### config.mk
export PLATFORM = asap7
export DESIGN_NAME = cp0_regfile
export DESIGN_NICKNAME = d
export VERILOG_FILES = /design/src/rtl/cp0_regfile.sv
export SDC_FILE = /design/constraint.sdc
export NUM_CORES = 1
export LEC_CHECK = 0
export BUFFER_PORTS_ARGS = -buffer_cell BUFx4_ASAP7_75t_R
export CORE_UTILIZATION = 60
export CORNER = TC
export CTS_BUF_LIST = BUFx4_ASAP7_75t_R BUFx8_ASAP7_75t_R
export DETAILED_ROUTE_END_ITERATION = 6
export PLACE_DENSITY = 0.87
export SLEW_MARGIN = 25
export SYNTH_ARGS = -nofsm -noshare
export SYNTH_HDL_FRONTEND = slang
export SYNTH_SLANG_ARGS = --single-unit
### constraint.sdc
# times in ps, capacitances in fF
create_clock -name clk -period 598 [get_ports clk]
set_input_delay 149.5 -clock clk [delete_from_list [all_inputs] [get_ports clk]]
set_output_delay 149.5 -clock clk [all_outputs]
set_load 10 [all_outputs]
### src/rtl/cp0_regfile.sv
// CP0 architectural register file: mtc0 commit, exception/eret update,
// Count/Compare timer and hardware interrupt sampling.
module cp0_regfile #(
    parameter int unsigned  COUNT_DIV    = 2,
    parameter logic [31:0]  STATUS_RESET = 32'h0040_0000
) (
    input  logic        clk,
    input  logic        rst_n,
    input  logic        cp0_write_en,
    input  logic [4:0]  cp0_write_addr,
    input  logic [31:0] cp0_write_data,
    input  logic [4:0]  cp0_read_addr,
    output logic [31:0] cp0_read_data_o,
    input  logic [5:0]  int_i,
    input  logic        exc_valid_i,
    input  logic [4:0]  exc_code_i,
    input  logic [31:0] exc_pc_i,
    input  logic        exc_delay_slot_i,
    input  logic [31:0] exc_badvaddr_i,
    input  logic        eret_i,
    output logic [31:0] status_o,
    output logic [31:0] cause_o,
    output logic [31:0] epc_o,
    output logic        timer_int_o,
    output logic        int_pending_o
);

    localparam int unsigned      DIV_W    = (COUNT_DIV > 1) ? $clog2(COUNT_DIV) : 1;
    localparam logic [DIV_W-1:0] DIV_LAST = DIV_W'(COUNT_DIV - 1);

    localparam logic [4:0] ADDR_BADVADDR = 5'd8;
    localparam logic [4:0] ADDR_COUNT    = 5'd9;
    localparam logic [4:0] ADDR_COMPARE  = 5'd11;
    localparam logic [4:0] ADDR_STATUS   = 5'd12;
    localparam logic [4:0] ADDR_CAUSE    = 5'd13;
    localparam logic [4:0] ADDR_EPC      = 5'd14;

    localparam logic [31:0] STATUS_WMASK = 32'h0000_FF03;
    localparam logic [4:0]  EXC_ADEL     = 5'd4;
    localparam logic [4:0]  EXC_ADES     = 5'd5;

    logic [DIV_W-1:0] div_q, div_d;
    logic [31:0]      badvaddr_q, badvaddr_d;
    logic [31:0]      count_q, count_d;
    logic [31:0]      compare_q, compare_d;
    logic [31:0]      status_q, status_d;
    logic [31:0]      epc_q, epc_d;
    logic             bd_q, bd_d;
    logic             ti_q, ti_d;
    logic [5:0]       ip_hw_q, ip_hw_d;
    logic [1:0]       ip_sw_q, ip_sw_d;
    logic [4:0]       exccode_q, exccode_d;
    logic             armed_q, armed_d;
    logic             div_wrap;

    always_ff @(posedge clk or negedge rst_n) begin
        if (!rst_n) begin
            div_q      <= '0;
            badvaddr_q <= '0;
            count_q    <= '0;
            compare_q  <= '0;
            status_q   <= STATUS_RESET;
            epc_q      <= '0;
            bd_q       <= 1'b0;
            ti_q       <= 1'b0;
            ip_hw_q    <= '0;
            ip_sw_q    <= '0;
            exccode_q  <= '0;
            armed_q    <= 1'b0;
        end else begin
            div_q      <= div_d;
            badvaddr_q <= badvaddr_d;
            count_q    <= count_d;
            compare_q  <= compare_d;
            status_q   <= status_d;
            epc_q      <= epc_d;
            bd_q       <= bd_d;
            ti_q       <= ti_d;
            ip_hw_q    <= ip_hw_d;
            ip_sw_q    <= ip_sw_d;
            exccode_q  <= exccode_d;
            armed_q    <= armed_d;
        end
    end

    always_comb begin
        div_wrap   = (div_q == DIV_LAST);
        div_d      = div_wrap ? '0 : div_q + DIV_W'(1);
        count_d    = div_wrap ? count_q + 32'd1 : count_q;
        badvaddr_d = badvaddr_q;
        compare_d  = compare_q;
        status_d   = status_q;
        epc_d      = epc_q;
        bd_d       = bd_q;
        ti_d       = ti_q;
        ip_hw_d    = int_i;
        ip_sw_d    = ip_sw_q;
        exccode_d  = exccode_q;
        armed_d    = armed_q;

        // Count and Compare both reset to 0; the match only counts once
        // software has programmed Compare, otherwise TI would fire out of reset.
        if (armed_q && (count_q == compare_q)) begin
            ti_d = 1'b1;
        end

        if (cp0_write_en) begin
            case (cp0_write_addr)
                ADDR_BADVADDR: badvaddr_d = cp0_write_data;
                ADDR_COUNT:    count_d    = cp0_write_data;
                ADDR_COMPARE: begin
                    compare_d = cp0_write_data;
                    ti_d      = 1'b0;
                    armed_d   = 1'b1;
                end
                ADDR_STATUS:   status_d = (status_q & ~STATUS_WMASK) | (cp0_write_data & STATUS_WMASK);
                ADDR_CAUSE:    ip_sw_d  = cp0_write_data[9:8];
                ADDR_EPC:      epc_d    = cp0_write_data;
                default: ;
            endcase
        end

        // MEM-stage updates overlay the older WB write field by field.
        if (exc_valid_i) begin
            status_d[1] = 1'b1;
            exccode_d   = exc_code_i;
            if (!status_q[1]) begin
                epc_d = exc_delay_slot_i ? exc_pc_i - 32'd4 : exc_pc_i;
                bd_d  = exc_delay_slot_i;
            end
            if ((exc_code_i == EXC_ADEL) || (exc_code_i == EXC_ADES)) begin
                badvaddr_d = exc_badvaddr_i;
            end
        end else if (eret_i) begin
            status_d[1] = 1'b0;
        end
    end

    assign status_o    = status_q;
    assign epc_o       = epc_q;
    assign timer_int_o = ti_q;
    assign cause_o     = {bd_q, ti_q, 14'b0, ip_hw_q[5] | ti_q, ip_hw_q[4:0],
                          ip_sw_q, 1'b0, exccode_q, 2'b00};

    assign int_pending_o = status_q[0] & ~status_q[1] & (|(cause_o[15:8] & status_q[15:8]));

    always_comb begin
        cp0_read_data_o = '0;
        case (cp0_read_addr)
            ADDR_BADVADDR: cp0_read_data_o = badvaddr_q;
            ADDR_COUNT:    cp0_read_data_o = count_q;
            ADDR_COMPARE:  cp0_read_data_o = compare_q;
            ADDR_STATUS:   cp0_read_data_o = status_q;
            ADDR_CAUSE:    cp0_read_data_o = cause_o;
            ADDR_EPC:      cp0_read_data_o = epc_q;
            default:       cp0_read_data_o = '0;
        endcase
    end

endmodule

### asap7_excerpts/config.mk
# Some lines of asap7/config.mk
# The design's config.mk overrides what is set with ?=.
export DONT_USE_CELLS          = *x1p*_ASAP7* *xp*_ASAP7*
export DONT_USE_CELLS          += SDF* ICG*
export PLACE_DENSITY ?= 0.60
export MIN_ROUTING_LAYER       ?= M2
export MIN_CLK_ROUTING_LAYER   ?= M4
export MAX_ROUTING_LAYER       ?= M7
### asap7_excerpts/tech.lef
# Some lines of asap7/lef/asap7_tech_1x_201209.lef
LAYER M1
  TYPE ROUTING ;
  DIRECTION VERTICAL ;
  PITCH 0.036 ;
  WIDTH 0.018 ;
END M1
LAYER M2
  TYPE ROUTING ;
  DIRECTION HORIZONTAL ;
  WIDTH 0.018 ;
  PITCH 0.045 0.036 ;
END M2
LAYER M3
  TYPE ROUTING ;
  DIRECTION VERTICAL ;
  PITCH 0.036 ;
  WIDTH 0.018 ;
END M3
LAYER M4
  TYPE ROUTING ;
  DIRECTION HORIZONTAL ;
  PITCH 0.048 ;
  WIDTH 0.024 ;
END M4
LAYER M5
  TYPE ROUTING ;
  DIRECTION VERTICAL ;
  PITCH 0.048 ;
  WIDTH 0.024 ;
END M5
LAYER M6
  TYPE ROUTING ;
  DIRECTION HORIZONTAL ;
  PITCH 0.064 ;
  WIDTH 0.032 ;
END M6
LAYER M7
  TYPE ROUTING ;
  DIRECTION VERTICAL ;
  PITCH 0.064 ;
  WIDTH 0.032 ;
  TYPE ROUTING ;
  DIRECTION VERTICAL ;
END M7
# Some lines of asap7/lef/asap7sc7p5t_28_R_1x_220121a.lef
SITE asap7sc7p5t
  CLASS CORE ;
  SIZE 0.054 BY 0.270 ;
END asap7sc7p5t
### asap7_excerpts/setRC.tcl
# Some lines of asap7/setRC.tcl
# kohm/um and fF/um, for estimates until the routed wires are extracted.
set_layer_rc -layer M2 -resistance 4.62311E-02 -capacitance 1.84542E-01
set_layer_rc -layer M3 -resistance 3.63251E-02 -capacitance 1.53955E-01
set_layer_rc -layer M4 -resistance 2.03083E-02 -capacitance 1.89434E-01
set_layer_rc -layer M5 -resistance 1.93005E-02 -capacitance 1.71593E-01
set_layer_rc -layer M6 -resistance 1.18619E-02 -capacitance 1.76146E-01
set_layer_rc -layer M7 -resistance 1.25311E-02 -capacitance 1.47030E-01
set_wire_rc -signal -resistance 3.23151E-02 -capacitance 1.73323E-01
set_wire_rc -clock -resistance 5.13971E-02 -capacitance 1.44549E-01
### asap7_excerpts/cells.lib
/* Parts of the Liberty data used for synthesis and timing (excerpt, values as in the source). It
   holds, for a selection of cell families, the type with the most total area after synthesis of the
   first run. It also covers part of the worst setup path after layout of the first run. Delay
   tables are given for some arcs of that path, cut to the rows and columns near its slews and
   loads. Where several tables fit an arc's edges, the slowest sets its delay; tables that set no
   delay on this path are left out. All files have the units and conditions of the first. Everything
   else is left out. */
/* asap7/lib/NLDM/asap7sc7p5t_AO_RVT_TT_nldm_211120.lib.gz */
library (asap7sc7p5t_AO_RVT_TT_nldm_211120) {
  delay_model : table_lookup;
  capacitive_load_unit (1,ff);
  leakage_power_unit : "1pW";
  time_unit : "1ps";
  voltage_unit : "1V";
  nom_temperature : 25;
  nom_voltage : 0.7;
  operating_conditions (PVT_0P7V_25C) {
    process : 1;
    temperature : 25;
    voltage : 0.7;
  }
  cell (AO21x1_ASAP7_75t_R) {
    area : 0.08748;
    leakage_power () {
      value : 121.333;
    }
    pin (Y) {
      direction : output;
      function : "(A1 * A2) + (B)";
    }
    pin (A1) {
      direction : input;
      capacitance : 0.556025;
    }
    pin (A2) {
      direction : input;
      capacitance : 0.57002;
    }
    pin (B) {
      direction : input;
      capacitance : 0.570737;
    }
  }
}
/* asap7/lib/NLDM/asap7sc7p5t_INVBUF_RVT_TT_nldm_220122.lib.gz */
library (asap7sc7p5t_INVBUF_RVT_TT_nldm_211120) {
  lu_table_template (delay_template_7x7_x1) {
    variable_1 : input_net_transition;
    variable_2 : total_output_net_capacitance;
  }
  cell (BUFx2_ASAP7_75t_R) {
    area : 0.0729;
    leakage_power () {
      value : 136.426;
    }
    pin (Y) {
      direction : output;
      function : "A";
    }
    pin (A) {
      direction : input;
      capacitance : 0.534279;
    }
  }
  cell (BUFx4_ASAP7_75t_R) {
    area : 0.10206;
    pin (Y) {
      direction : output;
      function : "A";
      timing () {
        related_pin : "A";
        timing_sense : positive_unate;
        timing_type : combinational;
        cell_rise (delay_template_7x7_x1) {
          index_1 ("5, 10, 20");
          index_2 ("2.88, 5.76, 11.52");
          values ( \
            "23.7587, 27.5835, 34.109", \
            "25.4088, 29.4016, 35.8348", \
            "28.9771, 32.7854, 39.2986" \
          );
        }
      }
    }
    pin (A) {
      direction : input;
      capacitance : 0.538751;
    }
  }
  cell (INVx1_ASAP7_75t_R) {
    area : 0.04374;
    pin (Y) {
      direction : output;
      function : "!A";
      timing () {
        related_pin : "A";
        timing_sense : negative_unate;
        timing_type : combinational;
        cell_fall (delay_template_7x7_x1) {
          index_1 ("5, 10, 20");
          index_2 ("0.72, 1.44, 2.88, 5.76");
          values ( \
            "6.00518, 8.39622, 13.0781, 22.4237", \
            "7.71302, 10.1596, 14.8368, 24.1492", \
            "10.1061, 13.3743, 18.4017, 27.697" \
          );
        }
      }
    }
    pin (A) {
      direction : input;
      capacitance : 0.619928;
    }
  }
}
/* asap7/lib/NLDM/asap7sc7p5t_OA_RVT_TT_nldm_211120.lib.gz */
library (asap7sc7p5t_OA_RVT_TT_nldm_211120) {
  lu_table_template (delay_template_7x7_x1) {
    variable_1 : input_net_transition;
    variable_2 : total_output_net_capacitance;
  }
  cell (OA222x2_ASAP7_75t_R) {
    area : 0.17496;
    pin (Y) {
      direction : output;
      function : "(A1 * B1 * C1) + (A1 * B1 * C2) + (A1 * B2 * C1) + (A1 * B2 * C2) + (A2 * B1 * C1) + (A2 * B1 * C2) + (A2 * B2 * C1) + (A2 * B2 * C2)";
      timing () {
        related_pin : "B1";
        timing_sense : positive_unate;
        timing_type : combinational;
        when : "(A1 * A2 * !B2 * !C1 * C2)";
        cell_fall (delay_template_7x7_x1) {
          index_1 ("20, 40");
          index_2 ("1.44, 2.88, 5.76");
          values ( \
            "34.4264, 38.3147, 44.5619", \
            "41.102, 44.9855, 51.2204" \
          );
        }
      }
    }
    pin (A1) {
      direction : input;
      capacitance : 0.589071;
    }
    pin (A2) {
      direction : input;
      capacitance : 0.54543;
    }
    pin (B1) {
      direction : input;
      capacitance : 0.544597;
    }
    pin (B2) {
      direction : input;
      capacitance : 0.498912;
    }
    pin (C1) {
      direction : input;
      capacitance : 0.548482;
    }
    pin (C2) {
      direction : input;
      capacitance : 0.515187;
    }
  }
}
/* asap7/lib/NLDM/asap7sc7p5t_SEQ_RVT_TT_nldm_220123.lib */
library (asap7sc7p5t_SEQ_RVT_TT_nldm_220123) {
  cell (DFFASRHQNx1_ASAP7_75t_R) {
    area : 0.37908;
    leakage_power () {
      value : 288.555;
    }
    pin (QN) {
      direction : output;
      function : "IQN";
    }
    pin (CLK) {
      direction : input;
      capacitance : 0.462899;
    }
    pin (D) {
      direction : input;
      capacitance : 0.561679;
    }
    pin (RESETN) {
      direction : input;
      capacitance : 0.73979;
    }
    pin (SETN) {
      direction : input;
      capacitance : 1.07945;
    }
    ff (IQN,IQNN) {
      clear : "!SETN";
      clocked_on : "CLK";
      next_state : "!D";
      preset : "!RESETN";
    }
  }
}
/* asap7/lib/NLDM/asap7sc7p5t_SIMPLE_RVT_TT_nldm_211120.lib.gz */
library (asap7sc7p5t_SIMPLE_RVT_TT_nldm_211120) {
  lu_table_template (delay_template_7x7_x1) {
    variable_1 : input_net_transition;
    variable_2 : total_output_net_capacitance;
  }
  cell (NAND2x1_ASAP7_75t_R) {
    area : 0.08748;
    pin (Y) {
      direction : output;
      function : "(!A) + (!B)";
      timing () {
        related_pin : "A";
        timing_sense : negative_unate;
        timing_type : combinational;
        cell_rise (delay_template_7x7_x1) {
          index_1 ("10, 20");
          index_2 ("0.72, 1.44, 2.88");
          values ( \
            "12.0925, 15.154, 20.9162", \
            "15.7507, 18.7545, 24.5881" \
          );
        }
      }
    }
    pin (A) {
      direction : input;
      capacitance : 0.990183;
    }
    pin (B) {
      direction : input;
      capacitance : 0.990331;
    }
  }
  cell (OR5x1_ASAP7_75t_R) {
    area : 0.11664;
    pin (Y) {
      direction : output;
      function : "(A) + (B) + (C) + (D) + (E)";
      timing () {
        related_pin : "E";
        timing_sense : positive_unate;
        timing_type : combinational;
        cell_fall (delay_template_7x7_x1) {
          index_1 ("5, 10, 20");
          index_2 ("5.76, 11.52");
          values ( \
            "69.0952, 89.6148", \
            "70.1981, 90.7104", \
            "72.0801, 92.6114" \
          );
        }
      }
    }
    pin (A) {
      direction : input;
      capacitance : 0.516661;
    }
    pin (B) {
      direction : input;
      capacitance : 0.469667;
    }
    pin (C) {
      direction : input;
      capacitance : 0.468006;
    }
    pin (D) {
      direction : input;
      capacitance : 0.468636;
    }
    pin (E) {
      direction : input;
      capacitance : 0.505944;
    }
  }
}
=== Word level (Yosys, flattened, before mapping) ===
Index checks and enable logic that the tools add are counted.
W data, S select, Z words.

* Word-level logic and storage cells: 68
* Output and inout port bits: 130
* Register bits after elaboration: 177

* Mux-type cells: 21
* Bitwise operators: 6
* Reduce and logical (&&, ||, !) cells: 10
* Add/sub/neg operators: 3
* Eq/ne operators: 15

{| class="wikitable"
|+ Operators with widths
! kind !! count
|-
| $mux W32 || 12
|-
| $pmux W32 S6 || 1
|-
| $eq A5 B4 Y1 const B || 12
|-
| $add A32 B1 Y32 const B || 1
|-
| $eq A32 B32 Y1 || 1
|-
| $or A32 B16 Y32 || 1
|-
| $sub A32 B3 Y32 const B || 1
|-
| $eq A5 B3 Y1 const B || 2
|-
| $reduce_and A2 Y1 || 5
|-
| $and A8 B8 Y8 || 1
|-
| $reduce_or A8 Y1 || 1
|-
| $mux W1 || 6
|-
| $reduce_bool A3 Y1 || 2
|-
| $mux W2 || 2
|-
| $and A1 B1 Y1 || 2
|-
| $add A1 B1 Y1 const B || 1
|-
| $logic_and A1 B1 Y1 || 1
|-
| $logic_or A1 B1 Y1 || 1
|-
| $not A1 Y1 || 1
|-
| $or A1 B1 Y1 || 1
|}

=== Depth between registers and ports, before layout ===
Gate-level depths: netlist of the first run.

* Depth in word-level cells: 5
* Mapped depth: 8
* Mapped depth without buffers: 5

=== Worst setup path before layout of the first run ===
OpenSTA, ideal clock, no wires.

* Path kind: input-to-output
* Start point: input port cp0_read_addr[0]
* End point: output port cp0_read_data_o[2]
* Path buffers: 1
* Slack: 107.3 ps
* Cell stages on the path: 5
* Arrival time: 341.2 ps
* Cell sequence: INVx1 > OR5x1 > BUFx2 > OA222x2 > NAND2x1

* Cells in the longest elaborated chain, start to end: 2
* Elaborated cells on any way between the ends: 7
* Those cells by class: eq/ne (6); mux (1)

{| class="wikitable"
|+ Ends and longest elaborated chain
! what !! line !! source
|-
| start: declaration || 12 || <nowiki>input logic [4:0] cp0_read_addr,</nowiki>
|-
| $eq A5 B4 Y1 || 149 || <nowiki>case (cp0_read_addr)</nowiki>
|-
| $pmux W32 S6 * || 149 ||
|-
| end: declaration || 13 || <nowiki>output logic [31:0] cp0_read_data_o,</nowiki>
|}

Every way passes the cells marked *; elsewhere a longest branch is shown, timed or not.

=== Worst setup path in the final report of the first run ===
* Start point: input port cp0_read_addr[0]
* End point: output port cp0_read_data_o[0]

The elaborated chain is that of the path after synthesis.

=== Cells and area after synthesis of the first run, for the excerpt's cell types ===
{| class="wikitable"
|+ Instances and area
! cell type !! count !! total area (um^2)
|-
| DFFASRHQNx1 || 155 || 58.757
|-
| BUFx2 || 113 || 8.238
|-
| AO21x1 || 90 || 7.873
|-
| INVx1 || 112 || 4.899
|-
| NAND2x1 || 53 || 4.636
|-
| OA222x2 || 11 || 1.925
|-
| OR5x1 || 16 || 1.866
|-
| types not in the excerpt (31) || 580 || 65.756
|-
| total || 1130 || 153.950
|}

=== Slew, load and delay along the final worst setup path of the first run ===
Extracted parasitics: loads include the wires, and delays are computed at the effective capacitance, not at the whole load.

* Path kind: input-to-output
* Arrival at the input port: 149.5 ps

{| class="wikitable"
|+ Arcs
! cell type !! pins !! edge in and out !! input wire delay (ps) !! input transition (ps) !! load capacitance (fF) !! arc delay (ps) !! arrival at the output (ps)
|-
| BUFx4 || A->Y || rise->rise || 0.0 || 0.1 || 2.49 || 21.6 || 171.2
|-
| INVx1 || A->Y || rise->fall || 0.1 || 12.7 || 1.92 || 12.6 || 183.9
|-
| OR5x1 || E->Y || fall->fall || 0.1 || 16.3 || 7.64 || 77.4 || 261.4
|-
| BUFx6f || A->Y || fall->fall || 1.7 || 66.2 || 18.05 || 41.1 || 304.2
|-
| OA222x2 || B1->Y || fall->fall || 1.6 || 30.3 || 1.06 || 36.8 || 342.6
|-
| NAND2x1 || A->Y || fall->rise || 0.1 || 12.9 || 1.35 || 15.8 || 358.4
|-
| BUFx4 || A->Y || rise->rise || 0.2 || 19.0 || 10.25 || 37.0 || 395.6
|}

* Arrival time: 396.6 ps
* Data required time: 448.5 ps
* Slack: 51.9 ps

==> results of run 1 <==
registers in the layout, summed over array words and instances (netlist names):
register / count
bd_q: 1
ip_sw_q: 2
epc_o: 32
badvaddr_q: 32
compare_q: 32
armed_q: 1
status_o: 10
exccode_q: 5
div_q: 1
ip_hw_q: 6
timer_int_o: 1
count_q: 32
metrics by stage:
step           instance area [um^2]  hold WS [ps]
2_1_floorplan                   162          47.9
3_5_place_dp                    181          64.9
3_3_place_gp                    180          64.8
4_1_cts                         186          64.3
5_1_grt                         186          67.5
6_report                        186          65.0
cell usage in the layout, fill, tap and decap left out, types with 23 or more instances in the layout:
master,instances
INVx1,112
AND3x1,44
AND2x2,49
XNOR2x2,29
TIELOx1,38
DFFASRHQNx1,155
OR3x1,68
OAI22x1,23
OA21x2,57
OA22x2,45
AO21x1,90
TIEHIx1,156
OR4x1,25
NOR2x1,86
NAND2x1,53
BUFx4,214
worst max-delay path, cell delays in order:
cell and delay (ps):
BUFx4 22, INVx1 13, OR5x1 77, BUFx6f 41, OA222x2 37, NAND2x1 16
BUFx4 37
kinds of logic (layout without fill, tap and decap cells):
| logic type | after synthesis | after routing |
|---|---|---|
| compound gates | 315 | 315 |
| xor+xnor | 40 | 40 |
| buf+inv | 233 | 383 |
| flops | 155 | 155 |
| other cells | 2 | 194 |
| simple gates | 385 | 385 |
layer usage:
layer,vias to the layer above,track usage [%]
M2,6764,36.9
M7,-,0
M5,0,4.69
M1,4406,-
M6,0,0
M4,227,5.50
M3,1516,30.3
final timing paths:
| kind | slack (ps) | endpoint | depth (start not counted) |
|---|---|---|---|
| max | 52 | cp0_read_data_o[0] | 7 |
| min | 65 | exccode_q[2] | 1 |
| max reg2reg | 220 | epc_o[20] | 6 |
| min reg2reg | 65 | exccode_q[2] | 1 |
| max in group asynchronous | 370 | compare_q[24] | 2 |
| min in group asynchronous | 86 | epc_o[30] | 1 |
final cells by class:
class / instances / area [um^2] / share of cell area (%)
clock buffer: 19 / 3.25 / 1.74
clock inverter: 13 / 1.94 / 1.04
inverter: 112 / 4.90 / 2.63
multi-input combinational: 740 / 81.0 / 43.5
sequential: 155 / 58.8 / 31.5
tap: 118 / 3.44 / 1.85
tie: 194 / 8.49 / 4.55
timing repair buffer: 239 / 24.7 / 13.2
where the power goes:
part / switching [mW] / total (mW) / internal [mW] / leakage, nW
Clock: 0.133 / 0.250 / 0.117 / 6.05
Combinational: 0.232 / 0.447 / 0.215 / 106
Sequential: 0.0959 / 0.458 / 0.362 / 28.0
Total: 0.461 / 1.15 / 0.694 / 140
==> results_dict.tcl, run 1 <==
set metrics [dict create \
    rsz0062_at_grt "false" \
    drtIter0Drc 409 \
    status "finished, final reports clean" \
    antenna_cells 0 \
    arrival_ps 397 \
    synth-xor-area-share_pct 4.17 \
    synthSimpleGateAreaFrac_pct 22.9 \
    top_layer "M5" \
    fp.dieW_um 18.0 \
    setup_tns_ps 0 \
    synth_area_leaders "DFFASRHQNx1 (38%), BUFx2 (5.4%), AO21x1 (5.1%)" \
    synth.cell_area_um2 154 \
    post-cts-setup-buffers 0 \
    dp_slack_ps 56.9 \
    hold_viol 0 \
    synth_warnings 1 \
    power.total_mw 1.15 \
    cap_violations 0 \
    areaGrowthSynthToFinish_pct 21.1 \
    worst_pin_slew_ps 212 \
    detail_route.first_pass.iterations 4 \
    dpl.hpwl_um 3370 \
    max_slew_margin_pct 33.9 \
    nNetsFinal 1582 \
    grt_usage_pct 15.7 \
    power.density_mw_per_mm2 6190 \
    portBuffers 213 \
    synth-main-ff-cell "DFFASRHQNx1" \
    syn-mean-instance-area_um2 0.136 \
    drive_gt1_share_pct 36.1 \
    fillerInstances 1291 \
    vias_per_cell 8.12 \
    drv_slew 0 \
    post-route-util_pct 73.2 \
    end_kind "primary output" \
    netlist_instances 1130 \
    via_count 12900 \
    startpoint_type "primary input" \
    hold_buffers 0 \
    dp_cells 1556 \
    m3_wirelength_um 2050 \
    die_h_um 18.0 \
    irDropWorstVdd_v 0.00359 \
    finalSetupViolCount 0 \
    synth.top_cells.by_count "DFFASRHQNx1 (155), BUFx2 (113), INVx1 (112)" \
    start_util_pct 60.5 \
    wl_m4_um 810 \
    numCtsBuffers 17 \
    wirelength_um 4330 \
    synth_comb_area_leader "compound AO/OA/AOI/OAI gates" \
    synth_compound_area_share_pct 25.5 \
    ant_nets 0 \
    clock_latency_ps 83 \
    crit_fanout 18 \
    ioPinCount 253 \
    seq_area_frac_synth_pct 38.2 \
    yosysMostFrequentCell "DFFASRHQNx1" \
    synthAdderAreaFrac_pct 0 \
    grt_pass1_vias 11300 \
    clkTransAtPathRegs_ps 22 \
    drt-m2-wl_um 1260 \
    hp-class "reg -> reg" \
    cts_resized 0 \
    wl_per_cell_um 2.72 \
    fin_crit_sh_pct 91.3 \
    fin_cells 1590 \
    synth_cell_types 38 \
    ys_seq_elements 155 \
    drc 0 \
    skew_ps 6.04 \
    power.leakage_nw 140 \
    min_from "exccode_q[2]" \
    r2r-start "status_o[1]" \
    clockBufferDepth 2 \
    core_um2 255 \
    htreeDepth 4 \
    cts_tree "built" \
    fmax_mhz 1830 \
    setup_slack_ps 51.9 \
    grt_pass1_wl_um 6300 \
    synth_top_area_share_pct 38.2 \
    grt_max_degree 99 \
    gp_congestion 0.623 \
    synth_top_area_cell "DFFASRHQNx1" \
    std_cell_rows 59 \
    async_flop_share_pct 100 \
    grt-ovfl-total 0 \
    crit_start "cp0_read_addr[0]" \
    path_class "in -> out" \
    period_needed_ps 546 \
    cts-root-buf "BUFx4" \
    die_area_um2 325 \
    required_ps 449 \
    cts.sinks 155 \
]
(Power assumes the default switching activity.)
==> run 2: changes to the inputs <==
--- a/config.mk
+++ b/config.mk
@@ -6,11 +6,11 @@
 export NUM_CORES = 1
 export LEC_CHECK = 0
 export BUFFER_PORTS_ARGS = -buffer_cell BUFx4_ASAP7_75t_R
-export CORE_UTILIZATION = 60
+export CORE_UTILIZATION = 52
 export CORNER = TC
 export CTS_BUF_LIST = BUFx4_ASAP7_75t_R BUFx8_ASAP7_75t_R
 export DETAILED_ROUTE_END_ITERATION = 6
-export PLACE_DENSITY = 0.87
+export PLACE_DENSITY = 0.8
 export SLEW_MARGIN = 25
 export SYNTH_ARGS = -nofsm -noshare
 export SYNTH_HDL_FRONTEND = slang
==> constraint.sdc (replaced) <==
# times in ps, capacitances in fF
create_clock -name clk -period 460 [get_ports clk]
set_input_delay 115 -clock clk [delete_from_list [all_inputs] [get_ports clk]]
set_output_delay 115 -clock clk [all_outputs]
set_load 10 [all_outputs]
==> run 2 against run 1 <==
Net effect: the run now ends with setup timing unresolved; critical endpoint unchanged; count of clock-buffer cells in the layout grew 3; final cell count up 1.4%; routed wire length is 0.58% higher; largest power group unchanged.
==> results_dict.tcl, run 2 (synthesized netlist as in run 1, its figures left out) <==
set metrics [dict create \
    drv_slew 0 \
    portBuffers 213 \
    worst_pin_slew_ps 185 \
    drt-m2-wl_um 1430 \
    r2r-start "count_q[2]" \
    power.density_mw_per_mm2 8000 \
    r2r_slack_ps 87 \
    regToRegEndpoint "count_q[28]" \
    hold_buffers 0 \
    rsz0062_at_grt "false" \
    areaGrowthSynthToFinish_pct 22.4 \
    place_area_um2 183 \
    m3_wirelength_um 2010 \
    grt_usage_pct 14.0 \
    hold_depth 1 \
    fin_cells 1612 \
    arrival_ps 346 \
    end_kind "primary output" \
    ioPinCount 253 \
    grt_pass1_vias 11300 \
    fin_area_um2 188 \
    grt_pass1_wl_um 6370 \
    hp-class "in -> reg" \
    wl_per_cell_um 2.70 \
    required_ps 345 \
    detail_route.first_pass.iterations 4 \
    dp_slack_ps -4.16 \
    clkTransAtPathRegs_ps 19 \
    max_slew_margin_pct 42.3 \
    nNetsFinal 1596 \
    fin_crit_sh_pct 100 \
    power.leakage_nw 144 \
    ant_nets 0 \
    gp_congestion 0.628 \
    skew_ps 5.53 \
    min_from "int_i[3]" \
    via_count 12800 \
    grt_max_degree 67 \
    clock_latency_ps 81 \
    violations "setup timing" \
    core_um2 292 \
    grt-ovfl-total 0 \
    crit_fanout 19 \
    status "finished with violations" \
    power.total_mw 1.51 \
    layout_commonest_cell "BUFx4" \
    period_needed_ps 461 \
    crit_start "cp0_read_addr[1]" \
    cts-root-buf "BUFx4" \
    hold_viol 0 \
    cts_tree "built" \
    worst_r2r_path_depth 5 \
    die_h_um 19.2 \
    antenna_cells 0 \
    drtIter0Drc 475 \
    wl_m4_um 724 \
    fmax_mhz 2170 \
    dp_cells 1577 \
    die_area_um2 369 \
    holdWs_ps 41.2 \
    min_to "ip_hw_q[3]" \
    start_util_pct 52.7 \
    vias_per_cell 7.91 \
    cts.sinks 155 \
    drive_gt1_share_pct 36.7 \
    finalSetupViolCount 1 \
    cap_violations 0 \
    dpl.hpwl_um 3440 \
    fp.dieW_um 19.2 \
    setup_slack_ps -1.40 \
    numCtsBuffers 17 \
    wirelength_um 4360 \
    htreeDepth 4 \
    std_cell_rows 63 \
    path_class "in -> out" \
    startpoint_type "primary input" \
    drc 0 \
    clockBufferDepth 2 \
    irDropWorstVdd_v 0.00307 \
    final_cell_mix "BUFx4 (199), TIEHIx1 (156), DFFASRHQNx1 (155)" \
]
run 2: critical path: stages:
cell and delay [ps]:
BUFx4 22, INVx1 11, OR5x1 66, BUFx6f 37, OA222x2 38, NAND2x1 18, BUFx4f 30
run 2: per-stage QoR:
stage               TNS [ps]  utilization, %
detailed placement     -17.9            62.5
global placement       -5.29            62.5
floorplan                  0               -
CTS                        0            64.3
global route               0            64.5
finish                 -1.40            64.5
run 2: routing by layer:
| metal | vias up | GRT usage (%) |
|---|---|---|
| M4 | 213 | 5.02 |
| M3 | 1334 | 26.3 |
| M1 | 4434 | - |
| M6 | 0 | 0 |
| M2 | 6767 | 34.1 |
| M5 | 2 | 3.90 |
| M7 | - | 0 |
run 2: cell type report:
type / instances / area (um^2)
Clock buffer: 22 / 3.70
Clock inverter: 10 / 1.41
Fill cell: 1548 / 104
Inverter: 112 / 4.90
Multi-Input combinational cell: 740 / 81.1
Sequential cell: 155 / 58.8
Tap cell: 126 / 3.67
Tie cell: 194 / 8.49
Timing Repair Buffer: 253 / 26.3
run 2: report_power, final:
group	switching (mW)	internal, mW	total [mW]	leakage, nW
registers	0.123	0.470	0.593	28.0
clock network	0.163	0.166	0.329	6.23
logic	0.303	0.282	0.585	110
total	0.589	0.918	1.51	144
run 2: how the worst max path moves through the flow:
stage | slack, ps | cells past startpoint | endpoint
floorplan | 38 | 5 | cp0_read_data_o[2]
global placement | -3 | 8 | cp0_read_data_o[1]
detailed placement | -4 | 8 | cp0_read_data_o[1]
CTS | 0.5 | 8 | cp0_read_data_o[1]
global route | 0.004 | 7 | cp0_read_data_o[0]
finish | -1 | 7 | cp0_read_data_o[0]
run 2: repair_timing:
item / CTS / global route
cloned: 0 / 1
resized for setup: 6 / 15
endpoints found under the setup margin: 9 / 21
pin swaps: 1 / 3
setup buffers: 1 / 1
==> run 3: changes to the inputs <==
--- a/config.mk
+++ b/config.mk
@@ -5,12 +5,13 @@
 export SDC_FILE = /design/constraint.sdc
 export NUM_CORES = 1
 export LEC_CHECK = 0
+export ABC_AREA = 1
 export BUFFER_PORTS_ARGS = -buffer_cell BUFx4_ASAP7_75t_R
 export CORE_UTILIZATION = 52
 export CORNER = TC
 export CTS_BUF_LIST = BUFx4_ASAP7_75t_R BUFx8_ASAP7_75t_R
 export DETAILED_ROUTE_END_ITERATION = 6
-export PLACE_DENSITY = 0.8
+export PLACE_DENSITY_LB_ADDON = 0.25
 export SLEW_MARGIN = 25
 export SYNTH_ARGS = -nofsm -noshare
 export SYNTH_HDL_FRONTEND = slang
==> constraint.sdc (replaced) <==
# times in ps, capacitances in fF
create_clock -name clk -period 460 [get_ports clk]
set_input_delay 115 -clock clk [delete_from_list [all_inputs] [get_ports clk]]
set_output_delay 115 -clock clk [all_outputs]
set_load 2 [all_outputs]
==> run 3 against run 2 <==
Net effect: the flow now finishes without violations; die area rose by 6.8%; critical path type unchanged; clock skew rose by 0.31 ps; largest power group is now combinational logic; sequential share of layout area fell by 1.8 points; final area rose by 6.0%; core utilization fell by 0.63 points.
==> results_dict.tcl, run 3 <==
set metrics [dict create \
    status "finished, final reports clean" \
    htreeDepth 4 \
    fin_area_um2 200 \
    clkTransAtPathRegs_ps 19 \
    start_util_pct 53.0 \
    ant_nets 0 \
    syn-mean-instance-area_um2 0.123 \
    fp.dieW_um 19.8 \
    cap_violations 0 \
    dp_cells 1796 \
    drtIter0Drc 340 \
    rsz0062_at_grt "true" \
    grt-ovfl-total 0 \
    setup_slack_ps 1.73 \
    hold_buffers 0 \
    fmax_mhz 2180 \
    synth_area_leaders "DFFASRHQNx1 (35%), AO21x1 (8.4%), NOR2x1 (7.6%)" \
    numCtsBuffers 17 \
    m3_wirelength_um 2090 \
    finalSetupViolCount 0 \
    dp_slack_ps 4.38 \
    grt_usage_pct 14.0 \
    r2r-start "status_o[1]" \
    cts-root-buf "BUFx4" \
    synth.top_cells.by_count "INVx1 (197), AO21x1 (160), DFFASRHQNx1 (155)" \
    fin_crit_sh_pct 99.6 \
    areaGrowthSynthToFinish_pct 20.5 \
    cts_tree "built" \
    end_kind "primary output" \
    drt-m2-wl_um 1490 \
    power.total_mw 1.44 \
    arrival_ps 343 \
    gp_congestion 0.626 \
    synth.cell_area_um2 166 \
    grt_max_degree 102 \
    netlist_instances 1342 \
    hold_viol 0 \
    ioPinCount 253 \
    ys_seq_elements 155 \
    required_ps 345 \
    yosysMostFrequentCell "INVx1" \
    die_area_um2 394 \
    holdWs_ps 29.5 \
    irDropWorstVdd_v 0.00271 \
    core_um2 313 \
    skew_ps 5.84 \
    std_cell_rows 65 \
    grt_pass1_wl_um 6730 \
    synth-main-ff-cell "DFFASRHQNx1" \
    synth_warnings 1 \
    startpoint_type "primary input" \
    fin_cells 1834 \
    crit_start "cp0_read_addr[3]" \
    final_cell_mix "BUFx4 (214), INVx1 (194), AO21x1 (160)" \
    portBuffers 213 \
    wirelength_um 4570 \
    path_class "in -> out" \
    async_flop_share_pct 100 \
    crit_fanout 17 \
    fillerInstances 1703 \
    max_slew_margin_pct 42.6 \
    synth_top_area_cell "DFFASRHQNx1" \
    detail_route.first_pass.iterations 4 \
    synth_top_area_share_pct 35.5 \
    via_count 13300 \
    seq_area_frac_synth_pct 35.5 \
    hp-class "in -> async" \
    antenna_cells 0 \
    grt_pass1_vias 12000 \
    nNetsFinal 1815 \
    wl_m4_um 749 \
    post-route-util_pct 63.9 \
    place_area_um2 194 \
    clockBufferDepth 2 \
    period_needed_ps 458 \
    power.density_mw_per_mm2 7210 \
    drc 0 \
    clock_latency_ps 81 \
    layout_commonest_cell "BUFx4" \
    power.leakage_nw 155 \
    die_h_um 19.8 \
    vias_per_cell 7.25 \
    worst_pin_slew_ps 184 \
    worst_r2r_path_depth 4 \
    dpl.hpwl_um 3540 \
    drv_slew 0 \
    synth_cell_types 41 \
    cts.sinks 155 \
    setup_tns_ps 0 \
    drive_gt1_share_pct 29.9 \
    wl_per_cell_um 2.49 \
]
## run 3: per-layer routing
layer	vias up	global-route usage, %	share of wire [%]
M1	4763	-	-
M2	7097	33.4	33
M3	1213	26.3	46
M4	223	4.93	16
M5	0	4.30	5.4
M6	0	0	0
M7	-	0	0
## run 3: logic make-up (layout without fill, tap and decap cells)
kind of cell | count (synthesis) | count (layout) | share of synthesized area [%]
compound gates | 322 | 322 | 20.3
simple gates | 504 | 504 | 28.9
buf+inv | 312 | 482 | 10.7
other cells | 2 | 194 | 0.0528
flops | 155 | 155 | 35.5
xor+xnor | 47 | 47 | 4.56
## run 3: repair_timing
action,in CTS,in global routing
resized for setup,0,10
endpoints found under the setup margin,0,5
setup buffers,0,4
## run 3: worst paths after layout
kind                                       endpoint  slack, ps
worst max-delay path            cp0_read_data_o[14]          2
worst min-delay path                      epc_o[21]         30
worst max register to register            epc_o[22]        123
worst min register to register            epc_o[13]         58
max in group asynchronous              compare_q[3]        271
min in group clk                         ip_hw_q[5]         40
## run 3: worst max-delay path, cell delays in order
cell and delay [ps]:
BUFx4 23, INVx2 7, OR3x1 24, BUFx3 23
NOR3x1 16, BUFx4f 33, AO22x1 33, OR3x1 33
BUFx4 31
## run 3: where the power goes
group	total (mW)	switching [mW]	internal (mW)
clock	0.305	0.156	0.149
sequential	0.562	0.0896	0.473
combinational	0.573	0.276	0.296
total	1.44	0.522	0.918
## run 3: cell type report
class / instances / area [um^2] / share of cell area (%)
multi-input cells: 873 / 89.1 / 44.6
clock buffers: 20 / 3.35 / 1.68
tie cells: 194 / 8.49 / 4.25
repair buffers: 244 / 26.1 / 13.1
well taps: 130 / 3.79 / 1.90
clock inverters: 11 / 0.860 / 0.431
inverters: 207 / 9.27 / 4.64
flip-flops and latches: 155 / 58.8 / 29.4
